<file path="src/rtl/instruction_fetch_pkg.sv">
// Purpose : shared constants and types for the instruction fetch stage.
//   XLEN_DEFAULT         default datapath / PC width
//   RESET_VECTOR_DEFAULT PC value after reset
//   NOP_INST             instruction presented to decode after reset (addi x0,x0,0)
//   fetch_state_e        fetch FSM state encoding
package instruction_fetch_pkg;

    localparam int unsigned XLEN_DEFAULT         = 32;
    localparam logic [31:0] RESET_VECTOR_DEFAULT = 32'h0000_0000;
    localparam logic [31:0] NOP_INST             = 32'h0000_0013;

    typedef enum logic {
        IDLE = 1'b0,
        BUSY = 1'b1
    } fetch_state_e;

endpackage

</file>
<file path="src/rtl/instruction_fetch_if.sv">
// Purpose : instruction memory request/response bundle.
//   imem_req   fetch unit -> memory  request, held until acknowledged
//   imem_addr  fetch unit -> memory  word-aligned fetch address
//   imem_ack   memory -> fetch unit  response valid (meaningful only while imem_req=1)
//   imem_rdata memory -> fetch unit  instruction word, valid with imem_ack
// Modports: master = fetch unit side, slave = memory side.
interface instruction_fetch_if #(
    parameter int unsigned XLEN = 32
);
    logic            imem_req;
    logic [XLEN-1:0] imem_addr;
    logic            imem_ack;
    logic [31:0]     imem_rdata;

    modport master (
        output imem_req,
        output imem_addr,
        input  imem_ack,
        input  imem_rdata
    );

    modport slave (
        input  imem_req,
        input  imem_addr,
        output imem_ack,
        output imem_rdata
    );
endinterface

</file>
<file path="src/rtl/instruction_fetch_obuf.sv">
// Purpose : enabled output register with asynchronous active-low reset to a
//           parameterised value.
//   i_clk    clock
//   i_rst_n  asynchronous active-low reset (loads RST_VAL)
//   i_en     load enable
//   i_d      data in
//   o_q      registered data out
module instruction_fetch_obuf #(
    parameter int unsigned W       = 32,
    parameter logic [W-1:0] RST_VAL = '0
) (
    input  logic         i_clk,
    input  logic         i_rst_n,
    input  logic         i_en,
    input  logic [W-1:0] i_d,
    output logic [W-1:0] o_q
);
    logic [W-1:0] r_q;

    always_ff @(posedge i_clk or negedge i_rst_n) begin
        if (!i_rst_n) begin
            r_q <= RST_VAL;
        end else if (i_en) begin
            r_q <= i_d;
        end
    end

    assign o_q = r_q;
endmodule

</file>
<file path="src/rtl/instruction_fetch.sv">
// Purpose : single-outstanding instruction fetch stage. A phase_fetch pulse in
//           IDLE issues one memory request at the current PC; the acknowledged
//           word is registered towards decode together with its address.
//   clk               CPU clock (rising edge)
//   rst_n             asynchronous active-low reset
//   phase_fetch       pulse: start one fetch (ignored while busy)
//   pc_update         pulse: load pc_target (low two bits forced to zero)
//   pc_target         redirect target
//   imem              instruction memory bundle (master side)
//   inst              fetched instruction word
//   curr_pc_fd        address of inst
//   next_pc_fd        curr_pc_fd + 4
//   stall_fetch       high while a fetch is outstanding
//   target_misaligned sticky: a redirect target with bits[1:0] != 0 was seen
module instruction_fetch
    import instruction_fetch_pkg::*;
#(
    parameter int unsigned     XLEN         = XLEN_DEFAULT,
    parameter logic [XLEN-1:0] RESET_VECTOR = XLEN'(RESET_VECTOR_DEFAULT)
) (
    input  logic                 clk,
    input  logic                 rst_n,
    input  logic                 phase_fetch,
    input  logic                 pc_update,
    input  logic [XLEN-1:0]      pc_target,
    instruction_fetch_if.master  imem,
    output logic [31:0]          inst,
    output logic [XLEN-1:0]      curr_pc_fd,
    output logic [XLEN-1:0]      next_pc_fd,
    output logic                 stall_fetch,
    output logic                 target_misaligned
);
    localparam logic [XLEN-1:0] PC_STEP = XLEN'(4);

    fetch_state_e    r_state;
    fetch_state_e    w_state_next;
    logic            w_start;
    logic            w_capture;
    logic [XLEN-1:0] r_pc;
    logic [XLEN-1:0] r_addr;
    logic            r_redirect;
    logic            r_misaligned;
    logic [XLEN-1:0] w_target_aligned;
    logic [XLEN-1:0] w_addr_plus4;

    always_ff @(posedge clk or negedge rst_n) begin
        if (!rst_n) begin
            r_state <= IDLE;
        end else begin
            r_state <= w_state_next;
        end
    end

    always_comb begin
        w_state_next = r_state;
        w_start      = 1'b0;
        w_capture    = 1'b0;
        unique case (r_state)
            IDLE: begin
                if (phase_fetch) begin
                    w_state_next = BUSY;
                    w_start      = 1'b1;
                end
            end
            BUSY: begin
                if (imem.imem_ack) begin
                    w_state_next = IDLE;
                    w_capture    = 1'b1;
                end
            end
            default: w_state_next = IDLE;
        endcase
    end

    assign w_target_aligned = {pc_target[XLEN-1:2], 2'b00};
    assign w_addr_plus4     = r_addr + PC_STEP;

    // The request address is latched separately from the PC so a redirect
    // while busy leaves the outstanding request (and its captured address)
    // untouched. r_redirect remembers such a redirect so the ack does not
    // advance the new target by 4.
    always_ff @(posedge clk or negedge rst_n) begin
        if (!rst_n) begin
            r_pc         <= RESET_VECTOR;
            r_addr       <= RESET_VECTOR;
            r_redirect   <= 1'b0;
            r_misaligned <= 1'b0;
        end else begin
            if (w_start) begin
                r_addr <= r_pc;
            end

            if (pc_update) begin
                r_pc <= w_target_aligned;
            end else if (w_capture && !r_redirect) begin
                r_pc <= r_pc + PC_STEP;
            end

            r_redirect <= (w_state_next == BUSY) && (r_redirect || pc_update);

            if (pc_update && (pc_target[1:0] != 2'b00)) begin
                r_misaligned <= 1'b1;
            end
        end
    end

    assign imem.imem_req  = (r_state == BUSY);
    assign imem.imem_addr = r_addr;
    assign stall_fetch    = (r_state == BUSY);
    assign target_misaligned = r_misaligned;

    instruction_fetch_obuf #(
        .W       (32),
        .RST_VAL (NOP_INST)
    ) u_obuf_inst (
        .i_clk   (clk),
        .i_rst_n (rst_n),
        .i_en    (w_capture),
        .i_d     (imem.imem_rdata),
        .o_q     (inst)
    );

    instruction_fetch_obuf #(
        .W       (XLEN),
        .RST_VAL (RESET_VECTOR)
    ) u_obuf_curr_pc (
        .i_clk   (clk),
        .i_rst_n (rst_n),
        .i_en    (w_capture),
        .i_d     (r_addr),
        .o_q     (curr_pc_fd)
    );

    instruction_fetch_obuf #(
        .W       (XLEN),
        .RST_VAL (RESET_VECTOR + PC_STEP)
    ) u_obuf_next_pc (
        .i_clk   (clk),
        .i_rst_n (rst_n),
        .i_en    (w_capture),
        .i_d     (w_addr_plus4),
        .o_q     (next_pc_fd)
    );
endmodule
</file>
<file path="src/flat_wrapper.sv">
// flat-port wrapper written by rule: the top's interface ports become plain ports
module instruction_fetch_flat import instruction_fetch_pkg::*;
#(
    parameter int unsigned     XLEN         = XLEN_DEFAULT,
    parameter logic [XLEN-1:0] RESET_VECTOR = XLEN'(RESET_VECTOR_DEFAULT)
)
  (clk, rst_n, phase_fetch, pc_update, pc_target, inst, curr_pc_fd, next_pc_fd, stall_fetch, target_misaligned, imem_imem_req, imem_imem_addr, imem_imem_ack, imem_imem_rdata);
  instruction_fetch_if #(.XLEN(XLEN)) imem_i ();
  input  logic clk;
  input  logic rst_n;
  input  logic phase_fetch;
  input  logic pc_update;
  input  logic [XLEN-1:0] pc_target;
  output logic [31:0] inst;
  output logic [XLEN-1:0] curr_pc_fd;
  output logic [XLEN-1:0] next_pc_fd;
  output logic stall_fetch;
  output logic target_misaligned;
  output wire logic [$bits(imem_i.imem_req)-1:0] imem_imem_req;
  output wire logic [$bits(imem_i.imem_addr)-1:0] imem_imem_addr;
  input wire logic [$bits(imem_i.imem_ack)-1:0] imem_imem_ack;
  input wire logic [$bits(imem_i.imem_rdata)-1:0] imem_imem_rdata;
  assign imem_imem_req = imem_i.imem_req;
  assign imem_imem_addr = imem_i.imem_addr;
  assign imem_i.imem_ack = imem_imem_ack;
  assign imem_i.imem_rdata = imem_imem_rdata;
  instruction_fetch #(.XLEN(XLEN), .RESET_VECTOR(RESET_VECTOR)) u_core (.clk(clk), .rst_n(rst_n), .phase_fetch(phase_fetch), .pc_update(pc_update), .pc_target(pc_target), .imem(imem_i), .inst(inst), .curr_pc_fd(curr_pc_fd), .next_pc_fd(next_pc_fd), .stall_fetch(stall_fetch), .target_misaligned(target_misaligned));
endmodule
</file>
<file path="config.mk">
export PLATFORM = asap7
export DESIGN_NAME = instruction_fetch_flat
export DESIGN_NICKNAME = d
export VERILOG_FILES = /design/src/rtl/instruction_fetch_pkg.sv /design/src/rtl/instruction_fetch_if.sv /design/src/rtl/instruction_fetch_obuf.sv /design/src/rtl/instruction_fetch.sv /design/src/flat_wrapper.sv
export SDC_FILE = /design/constraint.sdc
export NUM_CORES = 1
export LEC_CHECK = 0
export CORE_MARGIN = 1.5
export CORE_UTILIZATION = 54
export CORNER = BC
export CTS_CLUSTER_SIZE = 24
export DETAILED_ROUTE_END_ITERATION = 6
export DONT_BUFFER_PORTS = 1
export GPL_ROUTABILITY_DRIVEN = 1
export PLACE_DENSITY = 0.72
export RECOVER_POWER = 50
export SETUP_SLACK_MARGIN = 10.0
export SYNTH_ARGS = -nofsm -noshare
export SYNTH_HDL_FRONTEND = slang
export SYNTH_SLANG_ARGS = --single-unit
</file>
<file path="constraint.sdc">
# times in ps, capacitances in fF
create_clock -name clk -period 260 [get_ports clk]
set_input_delay 52 -clock clk [delete_from_list [all_inputs] [get_ports clk]]
set_output_delay 52 -clock clk [all_outputs]
set_load 0.5 [all_outputs]
</file>
==> metrics.yaml, run 1 <==
outcome:
  run_status: "finished, violations left"
  failed_checks: "capacitance limit, slew limit"
drt:
  route.detailed.drc: 0
  wl_m2_um: 943
  drtIter0Drc: 264
  drtAntennaViolNets: 0
  num_vias: 8243
  dr_wl_m4_um: 356
  drt-vias-per-instance: 7.162
  m3_length_um: 1219
  drt_pass1_iterations: 4
  routedWlPerCell_um: 2.270
  drt_wl_total_um: 2613
synth:
  synth_common_cells: "DFFASRHQNx1, INVx1, AND3x1"
  synth_cell_types: 29
  netlist_top_cells_area: "DFFASRHQNx1, AND3x1, AO21x1, INVx1, OR3x1"
  async_flop_share_pct: 100.0
  synthesis.area_um2: 115.9
  yosys_warnings: 1
  synth_top_flop_cell: "DFFASRHQNx1"
  syn_inst: 808
  synth_largest_area_cell: "DFFASRHQNx1"
  ys_seq_elements: 155
  synth_top_area_share_pct: 50.70
  syn_avg_cell_area_um2: 0.1434
  synth-seq-area-share_pct: 50.70
  yosys.cell_count.top_type: "DFFASRHQNx1"
power:
  p_leak_nw: 63.63
  clock_power_share_pct: 27.6
  p_switching_mw: 0.9437
  ir_worst_vdd_mv: 5.676
  p_int_mw: 1.930
  seqPwrFrac_pct: 44.2
  power_density_nw_per_um2: 21370
  power_frac_comb_pct: 28.2
  swShare_pct: 32.84
grt:
  gr-usage-m3_pct: 18.95
  m4_usage_pct: 3.681
  grt_pass1_wl_um: 3941
  globalRouteTotalUtil_pct: 9.958
  grt_max_degree: 152
  top_usage_layer: "M2"
  grt_pass1_vias: 7214
  grtUsagem2_pct: 24.34
  grt_overflow: 0
final_layout:
  multiInputGateArea_um2: 46.93
  final_nets: 1101
  seqCellArea_um2: 58.76
  num_antenna_cells: 0
  syn2layout_area_growth_pct: 16.00
  fillers: 1128
  drive_gt1_share_pct: 25.36
floorplanning:
  die_h_um: 17.65
  dieArea_um2: 311.5
  start_util_pct: 55.34
  io_pins: 200
  die_x_um: 17.65
  rows: 53
  core_um2: 209.4
sta:
  setup_ws_ps: 21.58
  max_freq_mhz: 4194
  worst_pin_slew_ps: 518.2
  hold_viol: 0
  tns_ps: 0
  rsz0062_at_grt: "no"
  slew_headroom_pct: -61.94
  fin_crit_ps: 238.4
  maxSlewViolCount: 152
  setup_violations: 0
  post-route-period-util_pct: 91.70
  skew_ps: 4.412
job:
  max_cap_viol_count: 1
clocking:
  clk_pin_slew_ps: 13
  clockBufferDepth: 2
  clkLatencyLatePin_ps: 63
  cts-root-buf: "BUFx4"
  cts_num_sinks: 155
  cts_buffers: 17
  htreeDepth: 4
  cts_tree: "built"
worst_setup_path:
  reg2reg_depth: 5
  endpoint_kind: "flop"
  crit_arrival_ps: 294
  critical_path.reg2reg.startpoint: "u_core.imem.imem_addr[8]$_DFFE_PN0P_"
  critPathKind: "flop to flop"
  r2r_slack_ps: 22
  cp_max_fo: 15
  worstReg2RegEnd: "u_core.u_obuf_next_pc.o_q[30]$_DFFE_PN0P_"
  setup.worst_path.start_class: "flop"
  crit_required_ps: 315
hold_path:
  min_to: "u_core.r_pc[22]$_DFFE_PN0P_"
  hold_path.class: "primary input to flop"
  min_from: "pc_target[22]"
  hold_depth: 2
place:
  gp_congestion: 0.5339
  dpl_worst_slack_ps: 26.70
  io_buffers: 0
  dpl.hpwl_um: 1856
timing repair:
item,CTS,global route
hold buffers,70,11
setup endpoints to repair,1,2
hold endpoints to repair,212,12
setup buffers,0,1
final cells by class:
class	count	share of cell area, %
flip-flops and latches	155	43.71
well taps	106	2.299
inverters	128	4.165
tie cells	161	5.239
clock inverters	13	0.9761
repair buffers	105	5.965
multi-input cells	464	34.91
clock buffers	19	2.733
placed cells by master (no fill, tap or decap), types with 2 or more instances in the layout:
master         n
AND2x2        34
AND3x1        80
AO21x1        75
AO22x1         8
AO31x2         2
AOI21x1       37
AOI221x1       2
BUFx10        16
BUFx2         83
BUFx3         22
DFFASRHQNx1  155
INVx1        128
INVx3          8
INVx5          4
NAND2x1       11
NOR2x1         9
OA211x2        6
OA21x2        32
OAI21x1       18
OR2x2         18
OR3x1         50
OR3x4          2
OR4x1         33
OR4x2          7
OR5x1         10
TIEHIx1      155
TIELOx1        6
XNOR2x1        3
XNOR2x2       15
XOR2x2        10
cell families after synthesis:
| logic type | Yosys count | synth area share, % |
|---|---|---|
| other cells | 2 | 0.07549 |
| flops | 155 | 50.70 |
| compound gates | 180 | 16.28 |
| simple gates | 256 | 20.26 |
| xor+xnor | 28 | 3.913 |
| buf+inv | 187 | 8.770 |
power by group through the flow:
stage          Clock (mW)  Combinational, mW  Sequential (mW)
2_1_floorplan           0              0.675             1.26
3_3_place_gp            0              0.758             1.28
3_5_place_dp            0              0.761             1.28
4_1_cts             0.800              0.811             1.26
5_1_grt             0.830              0.857             1.28
6_report            0.794              0.810             1.27
layer usage:
layer	share of wire [%]	vias to the layer above
M5	3.6	0
M7	0	-
M3	47	549
M4	14	102
M6	0	0
M1	-	2972
M2	36	4620
sequential cells by signal, indices dropped and copies added (netlist names):
signal,count
u_core.u_obuf_next_pc.o_q,30
u_core.target_misaligned,1
u_core.imem.imem_req,1
u_core.u_obuf_curr_pc.o_q,30
u_core.r_redirect,1
u_core.imem.imem_addr,30
u_core.u_obuf_inst.o_q,32
u_core.r_pc,30
worst max path at each step:
stage / startpoint / to / cells past startpoint
2_1_floorplan: u_core.imem.imem_addr[3]$_DFFE_PN0P_ / u_core.u_obuf_next_pc.o_q[22]$_DFFE_PN0P_ / 7
3_3_place_gp: u_core.r_pc[5]$_DFFE_PN0P_ / u_core.r_pc[26]$_DFFE_PN0P_ / 5
3_5_place_dp: u_core.r_pc[5]$_DFFE_PN0P_ / u_core.r_pc[26]$_DFFE_PN0P_ / 5
4_1_cts: u_core.imem.imem_req$_DFF_PN0_ / stall_fetch / 2
5_1_grt: u_core.r_pc[5]$_DFFE_PN0P_ / u_core.r_pc[14]$_DFFE_PN0P_ / 5
6_report: u_core.imem.imem_addr[8]$_DFFE_PN0P_ / u_core.u_obuf_next_pc.o_q[30]$_DFFE_PN0P_ / 5
critical path: stages, from the launching register on:
cell         delay [ps]
DFFASRHQNx1          51
OR4x2                40
OR3x2                41
OR4x1                39
OR4x1                29
OA211x2              27
metrics by stage:
stage / util [%] / area [um^2] / hold slack [ps] / std cells / power [mW]
floorplan: - / 122.8 / 26.21 / 967 / 1.937
global placement: 58.94 / 123.4 / 39.58 / 1037 / 2.034
detailed placement: 58.94 / 123.4 / 39.74 / 1037 / 2.043
CTS: 63.82 / 133.7 / 0.03187 / 1139 / 2.875
global route: 64.19 / 134.4 / 0.01495 / 1151 / 2.969
finish: 64.19 / 134.4 / 2.440 / 1151 / 2.873
No activity file was read; power rests on OpenSTA's default activity.
==> run 2: changes to the inputs <==
- CTS_BUF_LIST: default -> BUFx2_ASAP7_75t_R
==> run 2 against run 1 <==
  * Die area stayed put
  * Global-route usage up 0.11 points
  * Worst hold slack gained 2.2 ps
  * Fmax is 3.1% lower
  * Core utilization is 0.47 points lower
  * The run still ends with capacitance limit, slew limit unresolved
  * Flip-flop and latch count is the same
  * Sequential share of layout area grew 0.32 points
==> metrics.yaml, run 2 (same netlist as run 1, synthesis figures left out) <==
clocking:
  cts-root-buf: "BUFx2"
  htreeDepth: 4  # unchanged
  clk_pin_slew_ps: 31  # +19 ps
  cts_buffers: 17  # unchanged
  cts_tree: "built"
  clockBufferDepth: 2  # unchanged
  cts_num_sinks: 155  # unchanged
  clkLatencyLatePin_ps: 61  # about the same
place:
  gp_congestion: 0.5339  # unchanged
  placed_area_um2: 123.4  # unchanged
  io_buffers: 0  # unchanged
  dpl.hpwl_um: 1856  # unchanged
sta:
  hold_viol: 0  # unchanged
  worst_pin_slew_ps: 653.8  # +135.6 ps
  tns_ps: 0  # unchanged
  max_freq_mhz: 4066  # -3.1%
  fin_crit_ps: 246.0  # +7.544 ps
  maxSlewViolCount: 152  # unchanged
  post-route-period-util_pct: 94.60  # +2.9 points
  setup_violations: 0  # unchanged
  rsz0062_at_grt: "no"
  skew_ps: 6.809  # +2.397 ps
  slew_headroom_pct: -104.3  # -42 points
final_layout:
  post-route-util_pct: 63.72  # -0.47 points
  syn2layout_area_growth_pct: 15.15
  design_area_um2: 133.4  # -0.74%
  final_cell_mix: "DFFASRHQNx1, TIEHIx1, INVx1, BUFx2, AND3x1"
  largest_reg_flops: 32  # unchanged
  final_nets: 1119  # +1.6%
  drive_gt1_share_pct: 26.62  # +1.3 points
  fillers: 1142  # +1.2%
  num_antenna_cells: 0  # unchanged
outcome:
  run_status: "finished, violations left"
  failed_checks: "capacitance limit, slew limit"
worst_setup_path:
  crit_arrival_ps: 295  # about the same
  setup.worst_path.start_class: "flop"
  crit_required_ps: 309  # -6 ps
  cp_cell_sequence: "OR3x1 > OR5x1 > OR4x1 > NAND2x1 > AO22x1 > BUFx2"
  r2r_slack_ps: 14  # -8 ps
  endpoint_kind: "flop"
  max_stage_delay_ps: 62  # +11 ps
  slowest_stage: "OR5x1"
  cp_max_fo: 10  # -5
  critPathKind: "flop to flop"
drt:
  route.detailed.drc: 0  # unchanged
  drt-vias-per-instance: 7.141  # -0.29%
  routedWlPerCell_um: 2.266  # -0.18%
  drt_pass1_iterations: 3  # -1
  m3_length_um: 1248  # +2.4%
  dr_wl_m4_um: 355  # -0.28%
  wl_m2_um: 950  # +0.74%
  drtAntennaViolNets: 0  # unchanged
  num_vias: 8348  # +1.3%
  drt_wl_total_um: 2649  # +1.4%
  drtIter0Drc: 234  # -11%
grt:
  grt_pass1_vias: 7307  # +1.3%
  globalRouteTotalUtil_pct: 10.07  # +0.11 points
  grt_overflow: 0  # unchanged
  grt_pass1_wl_um: 3980  # +0.99%
  grt_max_degree: 152  # unchanged
floorplanning:
  dieArea_um2: 311.5  # unchanged
  die_x_um: 17.65  # unchanged
  start_util_pct: 55.34  # unchanged
  die_h_um: 17.65  # unchanged
  core_um2: 209.4  # unchanged
  io_pins: 200  # unchanged
  rows: 53  # unchanged
hold_path:
  hold_path.class: "primary input to flop"
power:
  power_density_nw_per_um2: 19210  # -10%
  ir_worst_vdd_mv: 5.104  # -10%
  finalPower_mw: 2.563  # -11%
  p_leak_nw: 61.80  # -2.9%
job:
  max_cap_viol_count: 1  # unchanged
## run 2: changes by cell type in the layout (fill, tap and decap cells not counted), sizes merged
cell	previous run	this run
INV	140	141
BUF	124	141
## run 2: repair_timing
action / in CTS / in global routing
setup buffers: 0 / 1
pin swaps: 0 / 0
endpoints found under the hold margin: 216 / 38
cloned: 0 / 0
hold buffers: 93 / 6
setup endpoints to repair: 2 / 2
## run 2: final timing paths
check	start	endpoint	cells past startpoint
setup reg to reg	u_core.r_pc[5]$_DFFE_PN0P_	u_core.r_pc[27]$_DFFE_PN0P_	6
min in group asynchronous	rst_n	u_core.u_obuf_next_pc.o_q[2]$_DFFE_PN1P_	3
hold reg to reg	u_core.u_obuf_curr_pc.o_q[15]$_DFFE_PN0P_	u_core.u_obuf_curr_pc.o_q[15]$_DFFE_PN0P_	1
max in group asynchronous	rst_n	u_core.u_obuf_inst.o_q[9]$_DFFE_PN0P_	2
hold / removal	pc_update	u_core.r_pc[2]$_DFFE_PN0P_	2
setup / recovery	u_core.r_pc[5]$_DFFE_PN0P_	u_core.r_pc[27]$_DFFE_PN0P_	6
## run 2: metrics by stage
stage,instances,setup WS (ps),hold WS (ps)
4_1_cts,1162,12.24,0.2366
2_1_floorplan,967,29.12,26.21
3_3_place_gp,1037,30.47,39.58
3_5_place_dp,1037,26.70,39.74
6_report,1169,14.04,4.605
5_1_grt,1169,11.23,0.3902
## run 2: worst max-delay path: cells and delay by family (launching register included)
kind / cells / cell delay, ps
flip-flops: 1 / 57
AO/OA/AOI/OAI: 1 / 16
buffers and inverters: 1 / 13
AND/OR/NAND/NOR: 4 / 145
## run 2: layout make-up
type	instances	area (um^2)	area share, %
Sequential cell	155	58.76	44.03
Multi-Input combinational cell	464	46.93	35.17
Timing Repair Buffer	123	9.331	6.993
Tie cell	161	7.042	5.278
Inverter	128	5.599	4.196
Tap cell	106	3.091	2.316
Clock inverter	14	1.371	1.027
Clock buffer	18	1.312	0.9834
## run 2: metal layers
layer	up-vias	global-route usage (%)	share of wire, %
M7	-	0	0
M6	0	0	0
M5	0	2.330	3.6
M4	97	3.389	13
M3	618	19.46	47
M2	4625	24.43	36
M1	3008	-	-
## run 2: power by group
| part | internal (mW) | switching [mW] | leakage, nW |
|---|---|---|---|
| logic | 0.386 | 0.441 | 41.7 |
| clock network | 0.129 | 0.344 | 1.63 |
| registers | 1.12 | 0.142 | 18.5 |
